[src/rtl/fifo_uart_tx_pkg.sv]
// Shared types and frame constants for the FIFO-draining 8N1 UART transmitter.
package fifo_uart_tx_pkg;

    typedef enum logic [2:0] {
        IDLE,
        LOAD,
        START,
        DATA,
        STOP
    } tx_state_t;

    localparam int DATA_BITS  = 8;
    localparam int FRAME_BITS = 10;

endpackage

[src/rtl/baud_counter.sv]
// Bit-period timer: counts 0..CLKS_PER_BIT-1 while enabled and flags the last cycle of each bit.
module baud_counter #(
    parameter int CLKS_PER_BIT = 16
) (
    input  logic clk,
    input  logic reset,
    input  logic clear,
    input  logic en,
    output logic bit_tick
);

    localparam int CNT_W = $clog2(CLKS_PER_BIT);
    localparam logic [CNT_W-1:0] LAST = CNT_W'(CLKS_PER_BIT - 1);

    logic [CNT_W-1:0] baud_cnt;

    assign bit_tick = en && (baud_cnt == LAST);

    always_ff @(posedge clk) begin
        if (reset || clear) begin
            baud_cnt <= '0;
        end else if (en) begin
            baud_cnt <= bit_tick ? '0 : baud_cnt + 1'b1;
        end
    end

endmodule

[src/rtl/fifo_uart_tx.sv]
// Pops one byte at a time from the FIFO read port and shifts it out as an 8N1 frame.
module fifo_uart_tx
    import fifo_uart_tx_pkg::*;
#(
    parameter int CLKS_PER_BIT = 16
) (
    input  logic       clk,
    input  logic       reset,
    input  logic       fifo_empty,
    input  logic [7:0] fifo_data,
    output logic       fifo_rd_en,
    output logic       tx,
    output logic       busy,
    output logic       frame_done
);

    localparam int BIT_CNT_W = $clog2(DATA_BITS);
    localparam logic [BIT_CNT_W-1:0] LAST_BIT = BIT_CNT_W'(DATA_BITS - 1);

    tx_state_t              state, state_nxt;
    logic [DATA_BITS-1:0]   shift_reg;
    logic [BIT_CNT_W-1:0]   bit_cnt;
    logic                   bit_tick;
    logic                   baud_en;
    logic                   baud_clr;

    baud_counter #(.CLKS_PER_BIT(CLKS_PER_BIT)) u_baud (
        .clk      (clk),
        .reset    (reset),
        .clear    (baud_clr),
        .en       (baud_en),
        .bit_tick (bit_tick)
    );

    always_ff @(posedge clk) begin
        if (reset) begin
            state     <= IDLE;
            shift_reg <= '0;
            bit_cnt   <= '0;
        end else begin
            state <= state_nxt;
            case (state)
                LOAD: begin
                    shift_reg <= fifo_data;
                    bit_cnt   <= '0;
                end
                DATA: begin
                    // bit_cnt rolls 7->0 on the same edge that enters STOP
                    if (bit_tick) begin
                        shift_reg <= shift_reg >> 1;
                        bit_cnt   <= bit_cnt + 1'b1;
                    end
                end
                default: ;
            endcase
        end
    end

    always_comb begin
        state_nxt  = state;
        tx         = 1'b1;
        fifo_rd_en = 1'b0;
        busy       = 1'b1;
        frame_done = 1'b0;
        baud_en    = 1'b0;
        baud_clr   = 1'b0;
        case (state)
            IDLE: begin
                busy = 1'b0;
                if (!fifo_empty) begin
                    fifo_rd_en = !reset;
                    state_nxt  = LOAD;
                end
            end
            LOAD: begin
                baud_clr  = 1'b1;
                state_nxt = START;
            end
            START: begin
                tx      = 1'b0;
                baud_en = 1'b1;
                if (bit_tick) state_nxt = DATA;
            end
            DATA: begin
                tx      = shift_reg[0];
                baud_en = 1'b1;
                if (bit_tick && bit_cnt == LAST_BIT) state_nxt = STOP;
            end
            STOP: begin
                baud_en    = 1'b1;
                frame_done = bit_tick;
                if (bit_tick) state_nxt = IDLE;
            end
            default: state_nxt = IDLE;
        endcase
    end

endmodule
[config.mk]
export PLATFORM = ihp-sg13g2
export DESIGN_NAME = fifo_uart_tx
export DESIGN_NICKNAME = d
export VERILOG_FILES = /design/src/rtl/fifo_uart_tx_pkg.sv /design/src/rtl/baud_counter.sv /design/src/rtl/fifo_uart_tx.sv
export SDC_FILE = /design/constraint.sdc
export NUM_CORES = 1
export LEC_CHECK = 0
export BUFFER_PORTS_ARGS = -buffer_cell sg13g2_buf_4
export CORE_MARGIN = 20
export CORE_UTILIZATION = 50
export CTS_CLUSTER_DIAMETER = 50
export CTS_CLUSTER_SIZE = 6
export DETAILED_ROUTE_END_ITERATION = 6
export PLACE_DENSITY = 0.74
export SETUP_SLACK_MARGIN = 0.2
export SLEW_MARGIN = 20
export SYNTH_ARGS = -nofsm -noshare
export SYNTH_HDL_FRONTEND = slang
export SYNTH_SLANG_ARGS = --single-unit
export TNS_END_PERCENT = 1
[constraint.sdc]
create_clock -name clk -period 1.5 [get_ports clk]
set_clock_uncertainty 0.1 [all_clocks]
set_input_delay 0.15 -clock clk [delete_from_list [all_inputs] [get_ports clk]]
set_output_delay 0.15 -clock clk [all_outputs]
set_load 0.03 [all_outputs]
==> qor.txt, run 1 <==
Clock sinks = 18
Period utilisation layout = 82.8%
Reg clk slew, reported paths = 0.06 ns
Global-route wire length before repair = 5.98 mm
Critical path required time = 1.47 ns
NumNets Final = 184
RSZ-0062 raised after global routing = true
Num CTS Buffers = 5
Initial DRC Count = 88
CP endpoint kind = flop
Die height = 103 um
Critical Path Slowest Stage Cell = and4_2
Clock latency on the worst-skew pair = 0.20 ns
N_diodes = 0
Crit-path cells = and4_2 -> buf_2 -> nand4_1 -> or3_1 -> a21oi_1
Most frequent cells in the layout = dfrbpq_1, tiehi, nor2_1
Minimum clock period = 1.24 ns
Max clock buf depth = 2
Routed wire length = 3.54 mm
Clk network pwr share = 17.9%
Endpoints failing setup = 0
Worst reg2reg path depth = 5
Worst vdd ir = 2.02 mV
Power Density = 413 nW/um2
Synth cell types = 29
Avg WL per Cell = 20.5 um
Die ar. = 10700 um2
DP Area = 2340 um2
Worst min path class = primary input to flop
Xor and xnor area share after synthesis = 1.44%
IO Count = 15
Clk root buf = buf_2
Switching Fraction = 18.8%
Tap Cells = 0
Simple-gate portion of the synthesized area = 34.3%
Startpoint types = flop
Relative slew slack = 88.5%
Remaining Overflow, GRT = 0
Gr usage total = 5.05%
Leakage power = 97.3 nW
Setup Buffers After CTS = 0
Compound-gate portion of the synthesized area = 9.46%
# hold bufs at CTS = 0
Residual DRC count = 0
Main combinational cell family by area after synthesis = simple AND/OR/NAND/NOR gates
Fillers = 207
Setup total negative slack = 0 ns
Run status = completed
CTS tree = done
Post-route ant nets = 0
Clock H-tree levels = 2
Largest net degree at the start of global routing = 9
Initial antenna violation count = 0
Pins over their fanout limit = 0
RePlAce Congestion = 0.471
Placeable Area = 3800 um2
Final Total Pwr = 0.989 mW
Design Area, Final = 2400 um2
CTS resizes = 0
# rows = 16
Initial Utilization = 53.0%
Synth warnings = 1
Internal power = 0.803 mW
Sequential share of the synthesized area = 43.8%
Psw = 0.186 mW
WP data arrival = 1.21 ns
Pre-Repair DR Iteration Count = 4
Post-DP HPWL = 2.79 mm
WL Metal2 = 1.96 mm
Wire length on Metal4 = 119 um
Max reg flops = 8
Seq cells post-synth = 18
Hold Violations, Final = 0
IO buf count = 14
Syn avg cell area = 15.0 um2
Least-Margin Pin Slew = 0.288 ns
Synth Instances = 134
Mux contribution to synthesized area = 3.60%
WL Metal3 = 1.46 mm
Vias in the first global route = 1011
Mapped cell area = 2010 um2
Seq pwr share = 69.8%
Max incr delay on CP = 0.26 ns
Comb pwr share = 12.3%
Fmax achieved = 0.805 GHz
Crit Path Max Fanout = 8
Vias per inst = 5.99
Max-cap violation count = 0
Via count = 1036
Die W = 103 um
Hold depth = 2
Fraction of layout cells with a size suffix above 1 = 14.5%
Slew Viols, Final = 0
Critical path class = flop to flop
Area grow syn2layout = 19.0%
[worst max-delay path: cells and delay by family, from the launching register on]
kind	cells	cell delay (ns)
compound gates	1	0.06
buf+inv	1	0.14
flops	1	0.23
simple gates	3	0.58
[kinds of logic after synthesis]
| kind of cell | Yosys count |
|---|---|
| DFF | 18 |
| and+or+nand+nor | 73 |
| xor gates and xnor gates | 2 |
| muxes | 4 |
| AOI/OAI and AO/OA | 19 |
| buffers and inverters | 17 |
| other | 1 |
[path summary, 6_finish.rpt]
kind | start | to | slack [ns]
min | reset | shift_reg[3] | 0.01
min reg2reg | u_baud.baud_cnt[3] | u_baud.baud_cnt[3] | 0.24
max | u_baud.baud_cnt[0] | bit_cnt[2] | 0.26
max reg2reg | u_baud.baud_cnt[0] | bit_cnt[2] | 0.26
[metal layers]
metal / share of wire [%] / global-route usage (%) / up-vias
Metal1: - / - / 540
Metal2: 55 / 13.8 / 463
Metal3: 41 / 7.23 / 33
Metal4: 3.4 / 0.0916 / 0
Metal5: 0 / 0 / -
[area by class of cell]
| type | count | area, um2 | area share, % |
|---|---|---|---|
| inverter | 6 | 32.7 | 1.36 |
| timing repair buffer | 26 | 308 | 12.9 |
| tie | 18 | 131 | 5.45 |
| sequential | 18 | 882 | 36.8 |
| multi-input combinational | 98 | 987 | 41.2 |
| clock buffer | 5 | 45.4 | 1.89 |
| clock inverter | 2 | 10.9 | 0.454 |
[power by group through the flow]
stage | registers (mW) | clock network, mW | logic, mW
after CTS | 0.690 | 0.182 | 0.121
after global placement | 0.701 | 0 | 0.117
after detailed placement | 0.701 | 0 | 0.121
final | 0.690 | 0.177 | 0.121
after floorplan | 0.695 | 0 | 0.0819
after global routing | 0.691 | 0.203 | 0.136
[stage by stage]
stage	cells	setup WS (ns)	utilization, %	hold WS, ns
after floorplan	151	0.355	-	0.196
after global placement	166	0.320	61.5	0.211
after detailed placement	166	0.280	61.5	0.218
after CTS	173	0.250	62.9	0.00655
after global routing	173	0.176	63.0	0.00155
final	173	0.258	63.0	0.00978
[synth_stat cells]
library cell  number  area, um2
a22oi_1            1       10.8
o21ai_1           10       90.7
xnor2_1            1       14.5
nand4_1            4       43.5
and2_1             1       9.07
a21oi_1            4       36.3
and4_2             1       16.3
xor2_1             1       14.5
buf_2              7       63.5
nor2b_1            3       27.2
nor4_1            10        109
inv_1              6       32.7
or2_1              1       9.07
buf_8              1       23.6
nor4_2             1       21.8
tiehi              1       7.26
nor3_1             9       81.6
or3_1              2       25.4
nor2_1            16        116
nand3_1            2       18.1
a221oi_1           1       14.5
and3_1             7       88.9
buf_1              3       21.8
mux2_1             4       72.6
nor2_2             1       10.9
nand2_1           12       87.1
a21o_1             3       38.1
nand2b_1           3       27.2
dfrbpq_1          18        882
Note: power is estimated with default switching activity, not from simulation.
==> run 2: changes to the inputs <==
ABC_AREA = 1   (was unset)
PLACE_DENSITY = 0.78   (was 0.74)
clock period = 1.05 ns   (was 1.5 ns; I/O delays follow)
==> run 2 against run 1 <==
Effect of this change:
- the flow now finishes with violations (negative setup slack)
- fmax is 14% higher
- via count down 5.7%
- combinational power rose to 10 times the previous value
- first-iteration DRC count is 51% lower
- critical path type unchanged
==> qor.txt, run 2 <==
IO Count = 15 (unchanged)
Leading area contributor after synthesis = dfrbpq_1
Die ar. = 10400 um2 (-2.7%)
Mapped cell area = 1930 um2 (-4.4%)
Failing checks = negative setup slack
N_diodes = 0 (unchanged)
Buf+Inv Stages, Crit Path = 3 (+2)
Max-cap violation count = 0 (unchanged)
Largest cells by area after synthesis = dfrbpq_1, nand2_1, nor2_1
Startpoint types = flop
Critical Path Slowest Stage Cell = dfrbpq_2
Global-route wire length before repair = 5.90 mm (-1.2%)
Gr usage total = 5.07% (+0.017 points)
Critical path required time = 1.01 ns (-0.46 ns)
Via count = 977 (-5.7%)
Least-Margin Pin Slew = 0.181 ns (-0.107 ns)
Synth Instances = 140 (+4.5%)
Remaining Overflow, GRT = 0 (unchanged)
Top cells by count, synth = nand2_1, dfrbpq_1, inv_1, nor2_1
Ys flop type = dfrbpq_1
Worst R2R Setup Slack = -0.04 ns (-0.30 ns)
Clock H-tree levels = 2 (unchanged)
Relative slew slack = 92.8% (+4.3 points)
Commonest non-fill, non-tap cell in the layout = nand2_1
Placed cells = 177 (+6.6%)
IO buf count = 14 (unchanged)
Routed wire length = 3.53 mm (-0.37%)
Clock sinks = 18 (unchanged)
Yosys top cell area share = 45.8% (+2.0 points)
Vias in the first global route = 1038 (+2.7%)
Placeable Area = 3480 um2 (-8.4%)
Pre-CTS setup slack = -0.0384 ns (-0.319 ns)
Seq cells post-synth = 18 (unchanged)
NumNets Final = 217 (+18%)
CP endpoint kind = flop
Syn avg cell area = 13.8 um2 (-8.5%)
Minimum clock period = 1.09 ns (-0.150 ns)
Worst vdd ir = 10.9 mV (+440%)
Power Density = 1040 nW/um2 (+150%)
Endpoints failing setup = 11 (+11)
Max clock buf depth = 2 (unchanged)
Num CTS Buffers = 5 (unchanged)
RePlAce Congestion = 0.493 (+4.7%)
Sequential share of the synthesized area = 45.8% (+2.0 points)
Avg WL per Cell = 17.1 um (-16%)
Count leader, synth = nand2_1
Compound-gate portion of the synthesized area = 10.8% (+1.4 points)
Max incr delay on CP = 0.21 ns (-0.05 ns)
CP startpoint = state[0]
Simple-gate portion of the synthesized area = 35.1% (+0.74 points)
Max reg flops = 8 (unchanged)
RSZ-0062 raised after global routing = true
Synth cell types = 23 (-21%)
Slew Viols, Final = 0 (unchanged)
Clock latency on the worst-skew pair = 0.19 ns (about the same)
Fmax achieved = 0.915 GHz (+14%)
Main combinational cell family by area after synthesis = simple AND/OR/NAND/NOR gates
Initial DRC Count = 43 (-51%)
WL Metal2 = 2.07 mm (+5.7%)
Xor and xnor area share after synthesis = 0% (-1.4 points)
CTS tree = done
Clk root buf = buf_2
Initial antenna violation count = 0 (unchanged)
Critical path's top delay family = simple AND/OR/NAND/NOR gates
Initial Utilization = 55.3% (+2.3 points)
Hold_ws = 0.0582 ns (+0.0484 ns)
Most frequent cells in the layout = nand2_1, buf_1, tiehi
Fin worst setup slack = -0.0428 ns (-0.300 ns)
Die W = 102 um (-1.4%)
Crit Path Max Fanout = 4 (-4)
Period utilisation layout = 104% (+21 points)
Area grow syn2layout = 33.9%
Setup total negative slack = -0.306 ns (-0.306 ns)
Run status = complete, but fails checks
Hold Violations, Final = 0 (unchanged)
Fin cells = 206 (+19%)
Pre-Repair DR Iteration Count = 4 (unchanged)
# rows = 15 (-1)
Largest net degree at the start of global routing = 9 (unchanged)
Pins over their fanout limit = 0 (unchanged)
R2r startpoint = state[0]
Wire length on Metal4 = 60 um (-50%)
Crit-path cells = buf_1 -> nand3_1 -> buf_2 -> nor2_2 -> nor2_2 -> buf_4 -> nand3_1 -> nand2_1 -> nor2b_1
Post-DP HPWL = 2.60 mm (-6.7%)
Post-route ant nets = 0 (unchanged)
Mux contribution to synthesized area = 0% (-3.6 points)
WP data arrival = 1.06 ns (-0.15 ns)
Tap Cells = 0 (unchanged)
Fillers = 173 (-16%)
WL Metal3 = 1.40 mm (-4.5%)
Reg clk slew, reported paths = 0.05 ns (about the same)
Residual DRC count = 0 (unchanged)
Hold path start = reset
Critical path class = flop to flop
Leakage power = 70.7 nW (-27%)
Die height = 102 um (-1.4%)
Fraction of layout cells with a size suffix above 1 = 26.2% (+12 points)
Synth warnings = 1 (unchanged)
Worst min path class = primary input to flop
Vias per inst = 4.74 (-21%)
==> run 2: cell types whose count changed in the layout (fill, tap and decap cells not counted), sizes merged, moves of 3 or more <==
cell and delta:
nand2 +29, buf +17, inv +11, nor4 -11, a21oi +7, and3 -7
mux2 -4, nand4 -4, nor2b +4, nor3 -3
==> run 2: what timing repair did <==
action / 4_1_cts / 5_1_grt
hold buffers: 2 / 0
gates resized for setup: 7 / 3
setup buffers: 15 / 5
endpoints found under the setup margin: 22 / 22
pin swaps: 3 / 6
endpoints found under the hold margin: 3 / 0
==> run 2: cell type report <==
type	instances	area, um2	area share [%]
Clock buffer	5	45.4	1.76
Clock inverter	2	10.9	0.422
Tie cell	18	131	5.07
Sequential cell	18	889	34.5
Inverter	17	99.8	3.87
Timing Repair Buffer	45	495	19.2
Multi-Input combinational cell	101	907	35.2
==> run 2: worst paths after layout <==
kind | endpoint | cells past startpoint
setup / recovery | state[1] | 9
setup reg to reg | state[1] | 9
hold reg to reg | bit_cnt[2] | 2
hold / removal | u_baud.baud_cnt[3] | 4
==> run 2: routing by layer <==
layer / part of all wire, % / GRT usage [%]
Metal2: 59 / 13.7
Metal3: 40 / 7.41
Metal4: 1.7 / 0
Metal5: 0 / 0
==> run 2: tightest hold or removal path: stages <==
cell and delay [ns]:
buf_4 0.08, nor2_2 0.05, o21ai_1 0.04, nor2_1 0.03
==> run 2: logic make-up after synthesis <==
logic type / count (synthesis)
AND/OR/NAND/NOR: 79
flip-flops: 18
other: 1
buffers and inverters: 20
AO/OA/AOI/OAI: 22
==> run 2: where the power goes <==
group | total (mW) | internal [mW] | switching [mW]
sequential | 1.22 | 1.13 | 0.0815
combinational | 1.21 | 0.575 | 0.637
clock | 0.242 | 0.100 | 0.142
==> run 2: metrics by stage <==
stage	utilization (%)	cell area [um2]	total power [mW]
global route	74.0	2580	2.84
floorplan	-	2060	1.87
finish	74.0	2580	2.67
CTS	72.4	2520	2.57
detailed placement	66.1	2300	2.18
global placement	66.1	2300	2.15
==> run 3: changes to the inputs <==
CAP_MARGIN = 20   (was unset)
CORE_MARGIN = unset   (was 20)
SLEW_MARGIN = 15   (was 20)
==> run 3 against run 2 <==
Effect of this change:
- the run still ends with negative setup slack unresolved
- register-to-register slack worse by 0.04 ns
- sequential power hardly changed
- total power is 0.89% higher
- routed wire length is 8.8% higher
- combinational power hardly changed
- cell count is 3.9% lower
- setup slack worse by 0.058 ns
- critical path depth is 3 lower
- clock power is 8.3% higher
- flip-flop and latch count stayed put
- sequential share of layout area is 0.44 points higher
==> qor.txt, run 3 (synthesis results as in run 2) <==
Run status = complete, but fails checks
Failing checks = negative setup slack
Hold Crit Endpoint = u_baud.baud_cnt[3]
Multi-input logic area = 905 um2 (-0.20%)
Pins over their fanout limit = 0 (unchanged)
Max incr delay on CP = 0.20 ns (about the same)
Final Util = 68.5% (-5.5 points)
Initial DRC Count = 84 (+95%)
Post-route ant nets = 0 (unchanged)
Worst reg2reg path depth = 7 (-2)
Area grow syn2layout = 32.2%
Vias per inst = 5.26 (+11%)
Slew Viols, Final = 0 (unchanged)
IO Count = 15 (unchanged)
Initial Utilization = 51.8% (-3.5 points)
Die W = 97.1 um (-4.9%)
Avg WL per Cell = 19.4 um (+13%)
Fin worst setup slack = -0.101 ns (-0.0583 ns)
Reg clk slew, reported paths = 0.06 ns (about the same)
Critical path class = flop to output port
Most common cell on crit path = buf_8
Reg area = 889 um2 (unchanged)
RSZ-0062 raised after global routing = true
Routed wire length = 3.84 mm (+8.8%)
Period utilisation layout = 110% (+5.6 points)
Hold path start = reset
Max clock buf depth = 2 (unchanged)
Pre-Repair DR Iteration Count = 4 (unchanged)
Clk root buf = buf_2
Startpoint types = flop
Crit-path cells = buf_8 -> nor2_2 -> nand2_2 -> buf_2 -> nor3_2 -> buf_8
Least-Margin Pin Slew = 0.152 ns (-0.0289 ns)
Largest net degree at the start of global routing = 9 (unchanged)
Tap Cells = 0 (unchanged)
CTS tree = done
Die ar. = 9420 um2 (-9.6%)
Clock H-tree levels = 2 (unchanged)
Placeable Area = 3720 um2 (+6.7%)
Worst vdd ir = 10.8 mV (-0.27%)
Global-route wire length before repair = 6.32 mm (+7.1%)
NumNets Final = 209 (-3.7%)
Fillers = 192 (+11%)
Critical path's top delay family = buffers and inverters
Placed cells = 178 (+0.56%)
Max reg flops = 8 (unchanged)
Fraction of layout cells with a size suffix above 1 = 27.3% (+1.1 points)
Max-cap violation count = 0 (unchanged)
R2r startpoint = state[0]
Crit Path Max Fanout = 3 (-1)
Buf+Inv Stages, Crit Path = 3 (unchanged)
Die height = 97.1 um (-4.9%)
Num CTS Buffers = 5 (unchanged)
Vias in the first global route = 1065 (+2.6%)
Final Total Pwr = 2.69 mW (+0.89%)
Clock sinks = 18 (unchanged)
Remaining Overflow, GRT = 0 (unchanged)
N_diodes = 0 (unchanged)
Fmax achieved = 0.869 GHz (-5.1%)
Clock latency on the worst-skew pair = 0.20 ns (about the same)
Initial antenna violation count = 0 (unchanged)
Worst reg2reg path endpoint = shift_reg[6]
Hold depth = 4 (unchanged)
WP data arrival = 0.95 ns (-0.11 ns)
Power Density = 1060 nW/um2 (+2.2%)
Hold_ws = 0.0576 ns (-0.000637 ns)
Most frequent cells in the layout = nand2_1, tiehi, inv_1
Gr usage total = 6.35% (+1.3 points)
Residual DRC count = 0 (unchanged)
Commonest non-fill, non-tap cell in the layout = nand2_1
Critical path required time = 0.84 ns (-0.17 ns)
Worst min path class = primary input to flop
Endpoints failing setup = 14 (+3)
# rows = 16 (+1)
CP endpoint kind = output port
IO buf count = 14 (unchanged)
Critical Path Slowest Stage Cell = dfrbpq_2
Via count = 1042 (+6.7%)
Minimum clock period = 1.15 ns (+0.0583 ns)
Post-DP HPWL = 2.65 mm (+1.7%)
Leakage power = 86.4 nW (+22%)
Relative slew slack = 93.9% (+1.2 points)
RePlAce Congestion = 0.471 (-4.4%)
Hold Violations, Final = 0 (unchanged)
Fin cells = 198 (-3.9%)
Setup total negative slack = -0.641 ns (-0.335 ns)
Worst R2R Setup Slack = -0.08 ns (-0.04 ns)
## run 3: cell type report
| class | instances | area share (%) |
|---|---|---|
| Clock buffer | 5 | 1.78 |
| Clock inverter | 2 | 0.428 |
| Inverter | 17 | 3.92 |
| Multi-Input combinational cell | 101 | 35.6 |
| Sequential cell | 18 | 34.9 |
| Tie cell | 18 | 5.13 |
| Timing Repair Buffer | 37 | 18.2 |
## run 3: repair_timing
| action | CTS | global route |
|---|---|---|
| hold buffers | 2 | 0 |
| setup endpoints to repair | 22 | 22 |
| setup buffers | 11 | 0 |
| resized for setup | 11 | 5 |
| endpoints found under the hold margin | 4 | 0 |
| pin swaps | 6 | 5 |
## run 3: per-layer routing
layer   global-route usage [%]  up-vias  wire length (um)
Metal3                    8.24       50              1360
Metal4                   0.803        0               368
Metal5                       0        -                 0
Metal2                    17.8      446              2110
Metal1                       -      546                 -
## run 3: worst max path at each step
stage	start	endpoint	cells after the start
after floorplan	state[2]	state[2]	8
after global placement	state[2]	state[0]	9
after detailed placement	state[1]	shift_reg[6]	5
after CTS	state[0]	fifo_rd_en	6
after global routing	state[0]	fifo_rd_en	6
final	state[0]	fifo_rd_en	6
## run 3: power breakdown
group / switching [mW] / internal (mW)
logic: 0.639 / 0.575
clock network: 0.162 / 0.100
registers: 0.0849 / 1.13
total: 0.885 / 1.81
## run 3: worst reg2reg max path, stage by stage, from the launching register on
cell	delay (ns)
dfrbpq_2	0.21
buf_1	0.09
inv_2	0.05
nor3_2	0.14
nand2b_2	0.17
buf_8	0.09
nand2_1	0.06
a21oi_1	0.09
## run 3: metrics by stage
step / setup WS [ns] / cell area, um2
detailed placement: 0.000224 / 2310
global placement: 0.00601 / 2310
finish: -0.101 / 2550
floorplan: 0.108 / 2060
CTS: -0.0901 / 2530
global route: -0.188 / 2550
